File: config.mk
export PLATFORM = asap7
export DESIGN_NAME = ud_monitor
export DESIGN_NICKNAME = d
export VERILOG_FILES = /design/src/rtl/ud_monitor_pkg.sv /design/src/rtl/ud_seg_enc.sv /design/src/rtl/ud_monitor.sv
export SDC_FILE = /design/constraint.sdc
export NUM_CORES = 1
export LEC_CHECK = 0
export ABC_AREA = 1
export BUFFER_PORTS_ARGS = -buffer_cell BUFx2_ASAP7_75t_R
export CORE_ASPECT_RATIO = 1.1
export CORE_MARGIN = 1
export CORE_UTILIZATION = 45
export CORNER = BC
export DETAILED_ROUTE_END_ITERATION = 12
export GPL_TIMING_DRIVEN = 0
export MAX_ROUTING_LAYER = M5
export PLACE_DENSITY = 0.7
export SYNTH_ARGS = -nofsm -noshare
export SYNTH_HDL_FRONTEND = slang
export SYNTH_HIERARCHICAL = 1
export SYNTH_MINIMUM_KEEP_SIZE = 0
export SYNTH_SLANG_ARGS = --single-unit
File: constraint.sdc
# times in ps, capacitances in fF
create_clock -name clk -period 820 [get_ports clk]
set_input_delay 164 -clock clk [delete_from_list [all_inputs] [get_ports clk]]
set_output_delay 164 -clock clk [all_outputs]
set_load 5 [all_outputs]
File: src/rtl/ud_monitor_pkg.sv
// Shared types and constants for the up/down counter monitor.
package ud_monitor_pkg;

  // Monitor FSM states.
  typedef enum logic [2:0] {
    ST_IDLE = 3'd0,
    ST_HOLD = 3'd1,
    ST_UP   = 3'd2,
    ST_DOWN = 3'd3,
    ST_ERR  = 3'd4
  } state_t;

  // Classification of one sample-to-sample step.
  typedef enum logic [1:0] {
    CL_UP   = 2'd0,
    CL_DN   = 2'd1,
    CL_SAME = 2'd2,
    CL_BAD  = 2'd3
  } step_cls_t;

  // Segment patterns, bit6=g ... bit0=a, active-high.
  localparam logic [6:0] SEG_IDLE = 7'b0000000;
  localparam logic [6:0] SEG_HOLD = 7'b1000000;  // '-'
  localparam logic [6:0] SEG_UP   = 7'b0111110;  // 'U'
  localparam logic [6:0] SEG_DOWN = 7'b1011110;  // 'd'
  localparam logic [6:0] SEG_ERR  = 7'b1111001;  // 'E'

  // Modulo-16 delta to step class; wrap-around falls out of the 4-bit math.
  function automatic step_cls_t classify(input logic [3:0] delta);
    step_cls_t cls;
    case (delta)
      4'd1:    cls = CL_UP;
      4'd15:   cls = CL_DN;
      4'd0:    cls = CL_SAME;
      default: cls = CL_BAD;
    endcase
    return cls;
  endfunction

endpackage

File: src/rtl/ud_seg_enc.sv
// Maps the monitor state onto a 7-segment glyph and a digit-enable.
module ud_seg_enc
  import ud_monitor_pkg::*;
(
  input  state_t     i_state,
  output logic [6:0] o_seg,
  output logic       o_digit
);

  // State to glyph lookup; digit lights whenever any segment is on.
  always_comb begin
    o_seg = SEG_IDLE;
    case (i_state)
      ST_IDLE: o_seg = SEG_IDLE;
      ST_HOLD: o_seg = SEG_HOLD;
      ST_UP:   o_seg = SEG_UP;
      ST_DOWN: o_seg = SEG_DOWN;
      ST_ERR:  o_seg = SEG_ERR;
      default: o_seg = SEG_IDLE;
    endcase
    o_digit = |o_seg;
  end

endmodule

File: src/rtl/ud_monitor.sv
// Watches a 4-bit up/down counter and reports a debounced direction,
// illegal jumps, a saturating step count and a 7-segment glyph.
module ud_monitor
  import ud_monitor_pkg::*;
#(
  parameter int CONFIRM = 2
) (
  input  logic       clk,
  input  logic       rst,
  input  logic [3:0] cnt_in,
  input  logic       cnt_vld,
  output logic       dir_up,
  output logic       dir_dn,
  output logic       err,
  output logic [7:0] steps,
  output logic [6:0] seg,
  output logic       digit
);

  localparam logic [2:0] CONFIRM_W = 3'(CONFIRM);

  state_t      r_state;
  logic [3:0]  r_prev;
  logic [2:0]  r_run;
  logic        r_run_up;
  logic [7:0]  r_steps;
  logic        r_dir_up;
  logic        r_dir_dn;
  logic        r_err;
  logic [6:0]  r_seg;
  logic        r_digit;

  logic [3:0]  w_delta;
  step_cls_t   w_cls;
  logic        w_is_up;
  state_t      w_state_nxt;
  logic [2:0]  w_run_nxt;
  logic        w_run_up_nxt;
  logic [7:0]  w_steps_nxt;
  logic [6:0]  w_seg;
  logic        w_digit;

  assign w_delta = cnt_in - r_prev;
  assign w_cls   = classify(w_delta);
  assign w_is_up = (w_cls == CL_UP);

  // Next-state, run-length and step-count logic; everything holds unless a sample is valid.
  always_comb begin
    w_state_nxt  = r_state;
    w_run_nxt    = r_run;
    w_run_up_nxt = r_run_up;
    w_steps_nxt  = r_steps;
    if (cnt_vld) begin
      if (r_state == ST_IDLE) begin
        // First sample only primes prev.
        w_state_nxt = ST_HOLD;
        w_run_nxt   = 3'd0;
      end else begin
        case (w_cls)
          CL_UP, CL_DN: begin
            if ((r_run != 3'd0) && (r_run_up == w_is_up)) begin
              w_run_nxt = (r_run == 3'd7) ? 3'd7 : r_run + 3'd1;
            end else begin
              w_run_nxt = 3'd1;
            end
            w_run_up_nxt = w_is_up;
            if (r_steps != 8'hFF) begin
              w_steps_nxt = r_steps + 8'd1;
            end else begin
              w_steps_nxt = r_steps;
            end
            if (w_run_nxt >= CONFIRM_W) begin
              w_state_nxt = w_is_up ? ST_UP : ST_DOWN;
            end else begin
              w_state_nxt = r_state;
            end
          end
          CL_SAME: begin
            w_run_nxt = 3'd0;
            if ((r_state == ST_UP) || (r_state == ST_DOWN)) begin
              w_state_nxt = ST_HOLD;
            end else begin
              w_state_nxt = r_state;
            end
          end
          CL_BAD: begin
            w_run_nxt   = 3'd0;
            w_state_nxt = ST_ERR;
          end
          default: begin
            w_state_nxt = r_state;
          end
        endcase
      end
    end else begin
      w_state_nxt = r_state;
    end
  end

  // Glyph is encoded from the next state so the registered seg lands with the state.
  ud_seg_enc u_seg_enc (
    .i_state (w_state_nxt),
    .o_seg   (w_seg),
    .o_digit (w_digit)
  );

  // State and registered outputs; reset wins over a simultaneous valid sample.
  always_ff @(posedge clk) begin
    if (rst) begin
      r_state  <= ST_IDLE;
      r_prev   <= 4'd0;
      r_run    <= 3'd0;
      r_run_up <= 1'b0;
      r_steps  <= 8'd0;
      r_dir_up <= 1'b0;
      r_dir_dn <= 1'b0;
      r_err    <= 1'b0;
      r_seg    <= 7'd0;
      r_digit  <= 1'b0;
    end else begin
      r_state  <= w_state_nxt;
      r_prev   <= cnt_vld ? cnt_in : r_prev;
      r_run    <= w_run_nxt;
      r_run_up <= w_run_up_nxt;
      r_steps  <= w_steps_nxt;
      r_dir_up <= (w_state_nxt == ST_UP);
      r_dir_dn <= (w_state_nxt == ST_DOWN);
      r_err    <= (w_state_nxt == ST_ERR);
      r_seg    <= w_seg;
      r_digit  <= w_digit;
    end
  end

  assign dir_up = r_dir_up;
  assign dir_dn = r_dir_dn;
  assign err    = r_err;
  assign steps  = r_steps;
  assign seg    = r_seg;
  assign digit  = r_digit;

endmodule
Yosys cells after proc, flatten, opt, wreduce, memory -nomap -nowiden
Cells that the tools add are included.

Add/sub/neg operators: 3. Mux-type cells: 15. Reductions and logical operators: 11. Equality and inequality tests: 14. Order comparisons: 1. Bitwise logic cells: 1.

Operator list (count): $mux W3 (10); $pmux W7 S4 (1); $eq A3 B2 Y1 const B (4); $pmux W3 S3 (1); $add A8 B1 Y8 const B (1); $ne A8 B8 Y1 const B (1); $reduce_or A7 Y1 (1); $eq A3 B3 Y1 const B (2); $pmux W2 S3 (1); $pmux W3 S2 (1); $eq A2 B2 Y1 const B (2); $eq A4 B1 Y1 const B (1); $eq A4 B4 Y1 const B (1); $logic_not A4 Y1 (1); $reduce_and A4 Y1 (1); $reduce_or A2 Y1 (2); $sub A4 B4 Y4 (1); $add A3 B1 Y3 const B (1); $eq A3 B1 Y1 const B (1); $ge A3 B2 Y1 const B (1); $logic_not A3 Y1 (1); $reduce_and A3 Y1 (1); $reduce_bool A3 Y1 (1); $eq A2 B1 Y1 const B (1); 6 further kinds (6).

Bits in registers: 30. Bits of input ports: 7. Output and inout port bits: 19. Word-level logic and storage cells: 55.

Depth between registers and ports, before layout
Gate-level depths: netlist (run 1).

Depth after elaboration: 18. Depth in mapped cells: 17. Depth with buffers taken out: 15.

Modules after synthesis
Netlist (run 1), hierarchy kept.

Modules (own cells, without submodules): ud_monitor (area each 25.792 µm², instances 1, cells each 215, seq. area each 8.748 µm²); ud_seg_enc (area each 1.385 µm², instances 1, cells each 14, seq. area each 0.000 µm²).

Worst setup path after synthesis (run 1)
Ideal clock, no wire load.

Path kind: input to register. From: in cnt_in[0]. To: reg r_seg[4], in the netlist seg[4]. Required time: 805.0 ps. Arrival: 439.1 ps. Cell stages on the path: 16. Setup slack: 365.9 ps. Path buffers: 2. Setup time: 15.0 ps. Path through: NOR2x1 INVx1 FAx1 NAND2x1 AOI21x1 NAND2x2 AOI21x1 BUFx6f OAI21x1 AND2x2 INVx1 NOR2x2 NAND2x2 NAND2x1 BUFx2 AND2x2.

Longest elaborated chain between the ends: 17. Elaborated cells between the ends (all ways): 27. Those cells by class: add/sub (1); order compare (1); eq/ne (10); mux (11); reduce/logical (4).

RTL lines: from (decl) (line ud_monitor.sv:10) `input logic [3:0] cnt_in,`; $sub A4 B4 Y4 * (line ud_monitor.sv:43) `assign w_delta = cnt_in - r_prev;`; $eq A4 B4 Y1, or another cell as far along (line ud_monitor_pkg.sv:31) `case (delta)`; $pmux W2 S3 * (line ud_monitor_pkg.sv:31); $logic_not A2 Y1 (line ud_monitor.sv:45, ud_monitor.sv:59); $eq A1 B1 Y1 (line ud_monitor.sv:61) `if ((r_run != 3'd0) && (r_run_up == w_is_up)) begin`; $logic_and A1 B1 Y1 (line ud_monitor.sv:61); $mux W3 (line ud_monitor.sv:61); $mux W3 (line ud_monitor.sv:59) `case (w_cls)`; [3 not listed]; $mux W3 (line ud_monitor.sv:72) `if (w_run_nxt >= CONFIRM_W) begin`; $pmux W3 S3 * (line ud_monitor.sv:59); $mux W3 * (line ud_monitor.sv:54) `if (r_state == ST_IDLE) begin`; $mux W3 * (line ud_monitor.sv:53) `if (cnt_vld) begin`; net w_state_nxt[1] (line ud_monitor.sv:36) `state_t w_state_nxt;`; $eq A3 B3 Y1, or another cell as far along (line ud_seg_enc.sv:13) `case (i_state)`; $pmux W7 S4 * (line ud_seg_enc.sv:13); net w_seg[4] (line ud_monitor.sv:40) `logic [6:0] w_seg;`; to (signal assigned) (line ud_monitor.sv:129) `r_seg <= w_seg;`; to (decl) (line ud_monitor.sv:30) `logic [6:0] r_seg;`.

The timed path passes the listed nets; every way through them passes the cells marked *. The select of a mux whose other input is x is not followed. A chain may end at the register's enable or synchronous reset.

Final worst setup path (run 1)
Same ends and word-level chain as after synthesis.

==> results.py, run 1 <==
metrics = {
    "status": {
        "status": "finished clean",
    },
    "die": {
        "die_h_um": 10.2,
        "start_util_pct": 47.3,
        "num_rows": 29,
        "die_x_um": 9.41,
        "ios": 26,
        "die_area_um2": 95.5,
        "core_um2": 57.5,
    },
    "place": {
        "dp.cells": 310,
        "pre_cts_ws_ps": 327,
        "io_buffer_count": 23,
        "place_congestion": 0.499,
        "dp_hpwl_um": 300,
    },
    "critical_path": {
        "critPathLaunchType": "input pin",
        "cp_num_buf_inv": 5,
        "critPathTopFamily": "simple AND/OR/NAND/NOR gates",
        "worstPathCellList": "BUFx2 > NOR2x1 > INVx1 > FAx1 > NAND2x1 > AOI21x1 > NAND2x2 > AOI21x1 > BUFx6f > NAND2x2 > AND2x2 > INVx1 > NOR2x2 > NAND2x2 > NAND2x1 > BUFx2 > AND2x2",
        "cp.arrival_ps": 477,
        "crit_path_frequent_cell": "NAND2x2",
        "slowest_delay_ps": 62,
        "crit_fanout": 10,
        "crit_type": "input pin to flop",
        "required_ps": 847,
        "slowest_stage": "FAx1",
        "end_kind": "flop",
    },
    "clock_network": {
        "cts_resized": 0,
        "cts_tree": "done",
        "insertion_delay_ps": 35,
        "cts-root-buf": "BUFx2",
        "cts_hold_buf": 0,
        "clock_path_buffers": 2,
        "cts_inserted_buffers": 5,
        "clkSinkCount": 30,
        "cts_max_level": 2,
        "postCtsSetupRepairBufs": 0,
        "cts.clk_slew.worst_paths_ps": 19,
    },
    "cells_and_area": {
        "final_nets": 267,
        "final_util_pct": 54.0,
        "diodes": 0,
        "drive_gt1_share_pct": 33.6,
        "stdcell_count": 317,
        "area_growth_pct": 14.3,
        "fillers": 343,
    },
    "sta": {
        "finalClockSkew_ps": 2.79,
        "worst_slack_ps": 370,
        "timing.fmax_ghz": 2.22,
        "finalHoldViolations": 0,
        "timing.slew.headroom_pct": 77.5,
        "tns_ps": 0,
        "whs_ps": 36.2,
        "rsz0062_at_grt": "false",
        "period_minus_slack_ps": 450,
        "final.period_utilization_pct": 54.9,
        "setup_viol": 0,
        "slew_viol_final": 0,
        "tightest_slew_ps": 72.1,
    },
    "yosys": {
        "synth_cell_type_count": 27,
        "synthCells": 229,
        "synth-seq-cells": 30,
        "async_reset_ff_share_pct": 0,
        "synth_flop_cell": "DFFHQNx1",
        "synth.largest_area_cell": "DFFHQNx1",
        "ys_seq_area_share_pct": 32.2,
        "synth.top_cells.by_area": "DFFHQNx1 (32%), NOR2x1 (9.3%), NAND2x1 (7.1%), INVx1 (6.8%), AOI21x1 (6.0%)",
        "netlist_area_um2": 27.2,
        "synth_top_area_share_pct": 32.2,
        "ys_warn_count": 33,
        "avgSynthCellArea_um2": 0.119,
        "synthesis.nets": 237,
    },
    "route": {
        "viasPerCell": 5.14,
        "drt-initial-drc-count": 30,
        "first_pass_iters": 2,
        "drc_errors": 0,
        "routed_wl_um": 359,
        "vias": 1630,
        "ant_nets": 0,
        "routedWlPerCell_um": 1.13,
    },
    "worst_hold_path": {
        "hp-class": "flop to flop",
    },
    "global_route": {
        "grt_pass1_vias": 1608,
        "grt_max_degree": 11,
        "track_usage_pct": 6.72,
        "grt_overflow": 0,
        "grt_pass1_wl_um": 637,
    },
    "power_and_ir_drop": {
        "power_density_nw_per_um2": 3860,
        "ir_drop_mv": 0.704,
        "p_leak_nw": 19.4,
    },
    "flow_run": {
        "maxCapViolCount": 0,
    },
}
==> registers in the layout, summed over array words and instances (netlist names) <==
| register | flops |
|---|---|
| steps | 8 |
| err | 1 |
| dir_up | 1 |
| r_state | 3 |
| dir_dn | 1 |
| r_run | 3 |
| r_run_up | 1 |
| r_prev | 4 |
| seg | 7 |
| digit | 1 |
==> cell usage after synthesis, types with 7 or more instances <==
| cell | count |
|---|---|
| AND2x2 | 16 |
| AND3x1 | 7 |
| AOI21x1 | 14 |
| BUFx2 | 7 |
| DFFHQNx1 | 30 |
| INVx1 | 42 |
| NAND2x1 | 22 |
| NOR2x1 | 29 |
| OA21x2 | 10 |
| OAI21x1 | 11 |
| XOR2x2 | 7 |
==> cells in the final DEF (no fill, tap or decap), types with 2 or more instances in the layout <==
master    instances
INVx1            42
BUFx2            37
DFFHQNx1         30
NOR2x1           29
NAND2x1          22
AND2x2           16
AOI21x1          14
OAI21x1          11
OA21x2           10
XOR2x2            7
AND3x1            7
NAND2x2           5
NAND3x1           5
AO21x1            5
OA211x2           4
XOR2x1            2
BUFx6f            2
AOI211x1          2
==> path summary, 6_finish.rpt <==
kind / from / end / slack (ps) / cells after the start
worst min register to register: steps[3] / steps[3] / 36 / 1
worst max register to register: r_prev[0] / seg[4] / 461 / 16
worst max-delay path: cnt_in[0] / seg[4] / 370 / 17
worst min-delay path: steps[3] / steps[3] / 36 / 1
==> cell type report <==
| cell class | instances | area [um^2] | share of cell area, % |
|---|---|---|---|
| Buffer | 10 | 0.889 | 2.86 |
| Inverter | 44 | 1.97 | 6.34 |
| Multi-Input combinational cell | 145 | 15.6 | 50.1 |
| Timing Repair Buffer | 23 | 1.68 | 5.40 |
| Tap cell | 58 | 1.69 | 5.45 |
| Clock buffer | 7 | 0.510 | 1.64 |
| Sequential cell | 30 | 8.75 | 28.2 |
==> stage by stage <==
stage / power [mW] / cell area, um^2
global placement: 0.0938 / 30.5
finish: 0.120 / 31.1
detailed placement: 0.0939 / 30.5
floorplan: 0.0899 / 27.2
CTS: 0.121 / 31.1
global route: 0.124 / 31.1
==> metal layers <==
metal	up-vias	wire length, um	global-route usage [%]
M7	-	0	-
M5	0	19	2.69
M6	0	0	-
M2	814	145	10.5
M1	753	-	-
M3	43	171	10.4
M4	20	22	1.56
==> cell families after synthesis <==
kind of cell / Yosys count / share of synthesized area, %
and+or+nand+nor: 87 / 30.9
buffers and inverters: 54 / 10.5
AOI/OAI and AO/OA: 47 / 19.6
DFF: 30 / 32.2
xor gates and xnor gates: 10 / 6.01
adders and majority gates: 1 / 0.751
==> power breakdown <==
| part | switching, mW | total (mW) | internal (mW) |
|---|---|---|---|
| Sequential | 0.00160 | 0.0593 | 0.0577 |
| Clock | 0.0171 | 0.0284 | 0.0113 |
| Combinational | 0.0197 | 0.0322 | 0.0125 |
| Total | 0.0384 | 0.120 | 0.0815 |
Power figures use the tool's default switching activity.
==> run 2: changes to the inputs <==
--- a/config.mk
+++ b/config.mk
@@ -5,7 +5,7 @@
 export SDC_FILE = /design/constraint.sdc
 export NUM_CORES = 1
 export LEC_CHECK = 0
-export ABC_AREA = 1
+export ABC_AREA = 0
 export BUFFER_PORTS_ARGS = -buffer_cell BUFx2_ASAP7_75t_R
 export CORE_ASPECT_RATIO = 1.1
 export CORE_MARGIN = 1
@@ -14,7 +14,7 @@
 export DETAILED_ROUTE_END_ITERATION = 12
 export GPL_TIMING_DRIVEN = 0
 export MAX_ROUTING_LAYER = M5
-export PLACE_DENSITY = 0.7
+export PLACE_DENSITY = 0.71
 export SYNTH_ARGS = -nofsm -noshare
 export SYNTH_HDL_FRONTEND = slang
 export SYNTH_HIERARCHICAL = 1
==> constraint.sdc (replaced) <==
# times in ps, capacitances in fF
create_clock -name clk -period 450 [get_ports clk]
set_input_delay 90 -clock clk [delete_from_list [all_inputs] [get_ports clk]]
set_output_delay 90 -clock clk [all_outputs]
set_load 5 [all_outputs]
==> run 2 against run 1 <==
Die area decreased by 8.3%. Cell count is 14% lower. Sequential cell count did not move. Cell area shrank 7.0%. Highest routed layer unchanged. Clock power rose to 3.6 times the previous value. Count of clock-buffer cells in the layout up 1. Via count decreased by 10%. Setup slack worse by 280 ps.
==> results.py, run 2 <==
metrics = {
    "power_and_ir_drop": {
        "total_power_mw": 0.273,
        "pwr-share-comb_pct": 22.4,
        "p_seq_share_pct": 40.2,
        "clkPwrFrac_pct": 37.3,
        "ir_drop_mv": 1.68,
        "p_sw_share_pct": 26.3,
        "intPower_mw": 0.201,
        "power_density_nw_per_um2": 9450,
        "p_leak_nw": 19.0,
        "switchingPower_mw": 0.0719,
    },
    "sta": {
        "whs_ps": 39.2,
        "period_minus_slack_ps": 364,
        "tns_ps": 0,
        "setup_viol": 0,
        "rsz0062_at_grt": "false",
        "timing.slew.headroom_pct": 73.6,
        "finalClockSkew_ps": 3.37,
        "tightest_slew_ps": 84.3,
        "slew_viol_final": 0,
        "worst_slack_ps": 86.1,
        "finalHoldViolations": 0,
        "timing.fmax_ghz": 2.75,
        "final.period_utilization_pct": 80.9,
    },
    "place": {
        "place_congestion": 0.546,
        "dp_hpwl_um": 274,
        "pre_cts_ws_ps": 39.5,
        "placed_area_um2": 27.7,
        "io_buffer_count": 24,
    },
    "yosys": {
        "synth_most_common_cell": "DFFHQNx1",
        "synth-seq-cells": 30,
        "synth_top_area_share_pct": 35.9,
        "synthesis.nets": 192,
        "netlist_area_um2": 24.3,
        "synth.top_cells.by_area": "DFFHQNx1 (36%), AND2x2 (5.7%), XNOR2x2 (5.3%), INVx1 (4.9%), NAND2x1 (3.2%)",
        "avgSynthCellArea_um2": 0.132,
        "synth_flop_cell": "DFFHQNx1",
        "synth.largest_area_cell": "DFFHQNx1",
        "ys_warn_count": 33,
        "synthCells": 184,
        "synth_cell_type_count": 40,
        "async_reset_ff_share_pct": 0,
        "ys_top_cells_by_count": "DFFHQNx1 (30), INVx1 (27), AND2x2 (16), NAND2x1 (9), NOR2x1 (9)",
        "ys_seq_area_share_pct": 35.9,
    },
    "flow_run": {
        "maxCapViolCount": 0,
    },
    "route": {
        "routed_wl_um": 351,
        "drt-initial-drc-count": 28,
        "viasPerCell": 5.37,
        "drc_errors": 0,
        "vias": 1460,
        "routedWlPerCell_um": 1.29,
        "first_pass_iters": 2,
        "ant_nets": 0,
    },
    "cells_and_area": {
        "final_nets": 223,
        "final_common_cell": "BUFx2",
        "area_growth_pct": 18.6,
        "drive_gt1_share_pct": 47.2,
        "largest_reg_flops": 8,
        "layout_common_cells": "BUFx2 (35), DFFHQNx1 (30), INVx1 (27), AND2x2 (16)",
        "design_area_um2": 28.9,
        "diodes": 0,
    },
    "clock_network": {
        "cts_max_level": 2,
        "cts_tree": "done",
        "cts-root-buf": "BUFx2",
        "insertion_delay_ps": 37,
        "cts_inserted_buffers": 5,
        "clock_path_buffers": 2,
        "cts_resized": 0,
        "clkSinkCount": 30,
        "postCtsSetupRepairBufs": 0,
        "cts.clk_slew.worst_paths_ps": 21,
        "cts_hold_buf": 0,
    },
    "die": {
        "ios": 26,
        "num_rows": 28,
        "core_um2": 52.7,
        "die_x_um": 9.01,
        "die_h_um": 9.71,
        "die_area_um2": 87.6,
        "start_util_pct": 46.2,
    },
    "critical_path": {
        "end_kind": "flop",
        "crit_type": "input pin to flop",
        "crit_fanout": 5,
        "cp.arrival_ps": 393,
        "critPathLaunchType": "input pin",
        "required_ps": 479,
    },
    "global_route": {
        "grt_pass1_wl_um": 613,
        "grt_max_degree": 11,
        "grt_pass1_vias": 1449,
        "track_usage_pct": 7.14,
        "grt_overflow": 0,
    },
    "worst_hold_path": {
        "hp-class": "flop to flop",
    },
    "status": {
        "status": "finished clean",
    },
}
-- run 2: changes by cell type in the layout (fill, tap and decap cells not counted), moves of 4 or more --
cell,change
XOR2x2,-6
INVx1,-15
NAND2x1,-13
AND2x4,+4
NOR2x1,-20
NAND3x1,-4
AOI21x1,-9
XNOR2x2,+7
NAND2x2,-5
OAI21x1,-9
-- run 2: worst paths after layout --
kind | from | to | slack, ps | cells after the start
min | steps[7] | steps[7] | 39 | 1
max reg2reg | r_prev[0] | seg[4] | 97 | 13
min reg2reg | steps[7] | steps[7] | 39 | 1
max | cnt_in[0] | seg[4] | 86 | 14
-- run 2: layout make-up --
cell class / instances / area (um^2)
well taps: 56 / 1.63
plain buffers: 8 / 0.729
flip-flops and latches: 30 / 8.75
clock buffers: 8 / 1.15
fillers: 286 / 23.8
multi-input cells: 117 / 13.5
repair buffers: 24 / 1.75
inverters: 29 / 1.34
-- run 2: cell families (layout without fill, tap and decap cells) --
group / count (synthesis) / count (layout) / share of synthesized area [%]
buffers and inverters: 37 / 69 / 8.50
flip-flops: 30 / 30 / 35.9
AO/OA/AOI/OAI: 37 / 37 / 18.8
XOR/XNOR: 12 / 12 / 8.08
adder cells (fa/ha/maj): 1 / 1 / 0.838
AND/OR/NAND/NOR: 67 / 67 / 27.8
-- run 2: critical path: stages --
cell and delay [ps]:
BUFx2 16, OR2x2 19, FAx1 68, AND3x4 38, AND3x2 18, OA21x2 21
OR3x1 24, NAND2x1 16, INVx2 13, NOR2x2 10, AND2x4 17, OR2x6 15
BUFx2 12, AND2x2 13
-- run 2: power by group through the flow --
stage          sequential (mW)  clock, mW  combinational [mW]
3_3_place_gp             0.114          0              0.0614
5_1_grt                  0.110      0.107              0.0640
4_1_cts                  0.110      0.104              0.0618
6_report                 0.110      0.102              0.0612
3_5_place_dp             0.114          0              0.0616
2_1_floorplan            0.114          0              0.0534
-- run 2: metal layers --
layer	vias up	GRT usage, %	share of wire [%]	routed length (um)
M1	651	-	-	-
M2	740	11.8	41	144
M7	-	-	0	0
M4	21	2.27	6.3	22
M6	0	-	0	0
M5	0	2.48	4.3	15
M3	48	10.4	48	168
-- run 2: metrics by stage --
stage | utilization (%) | instances
after floorplan | - | 184
after global placement | 52.7 | 264
after detailed placement | 52.7 | 264
after CTS | 54.8 | 272
after global routing | 54.8 | 272
final | 54.8 | 272
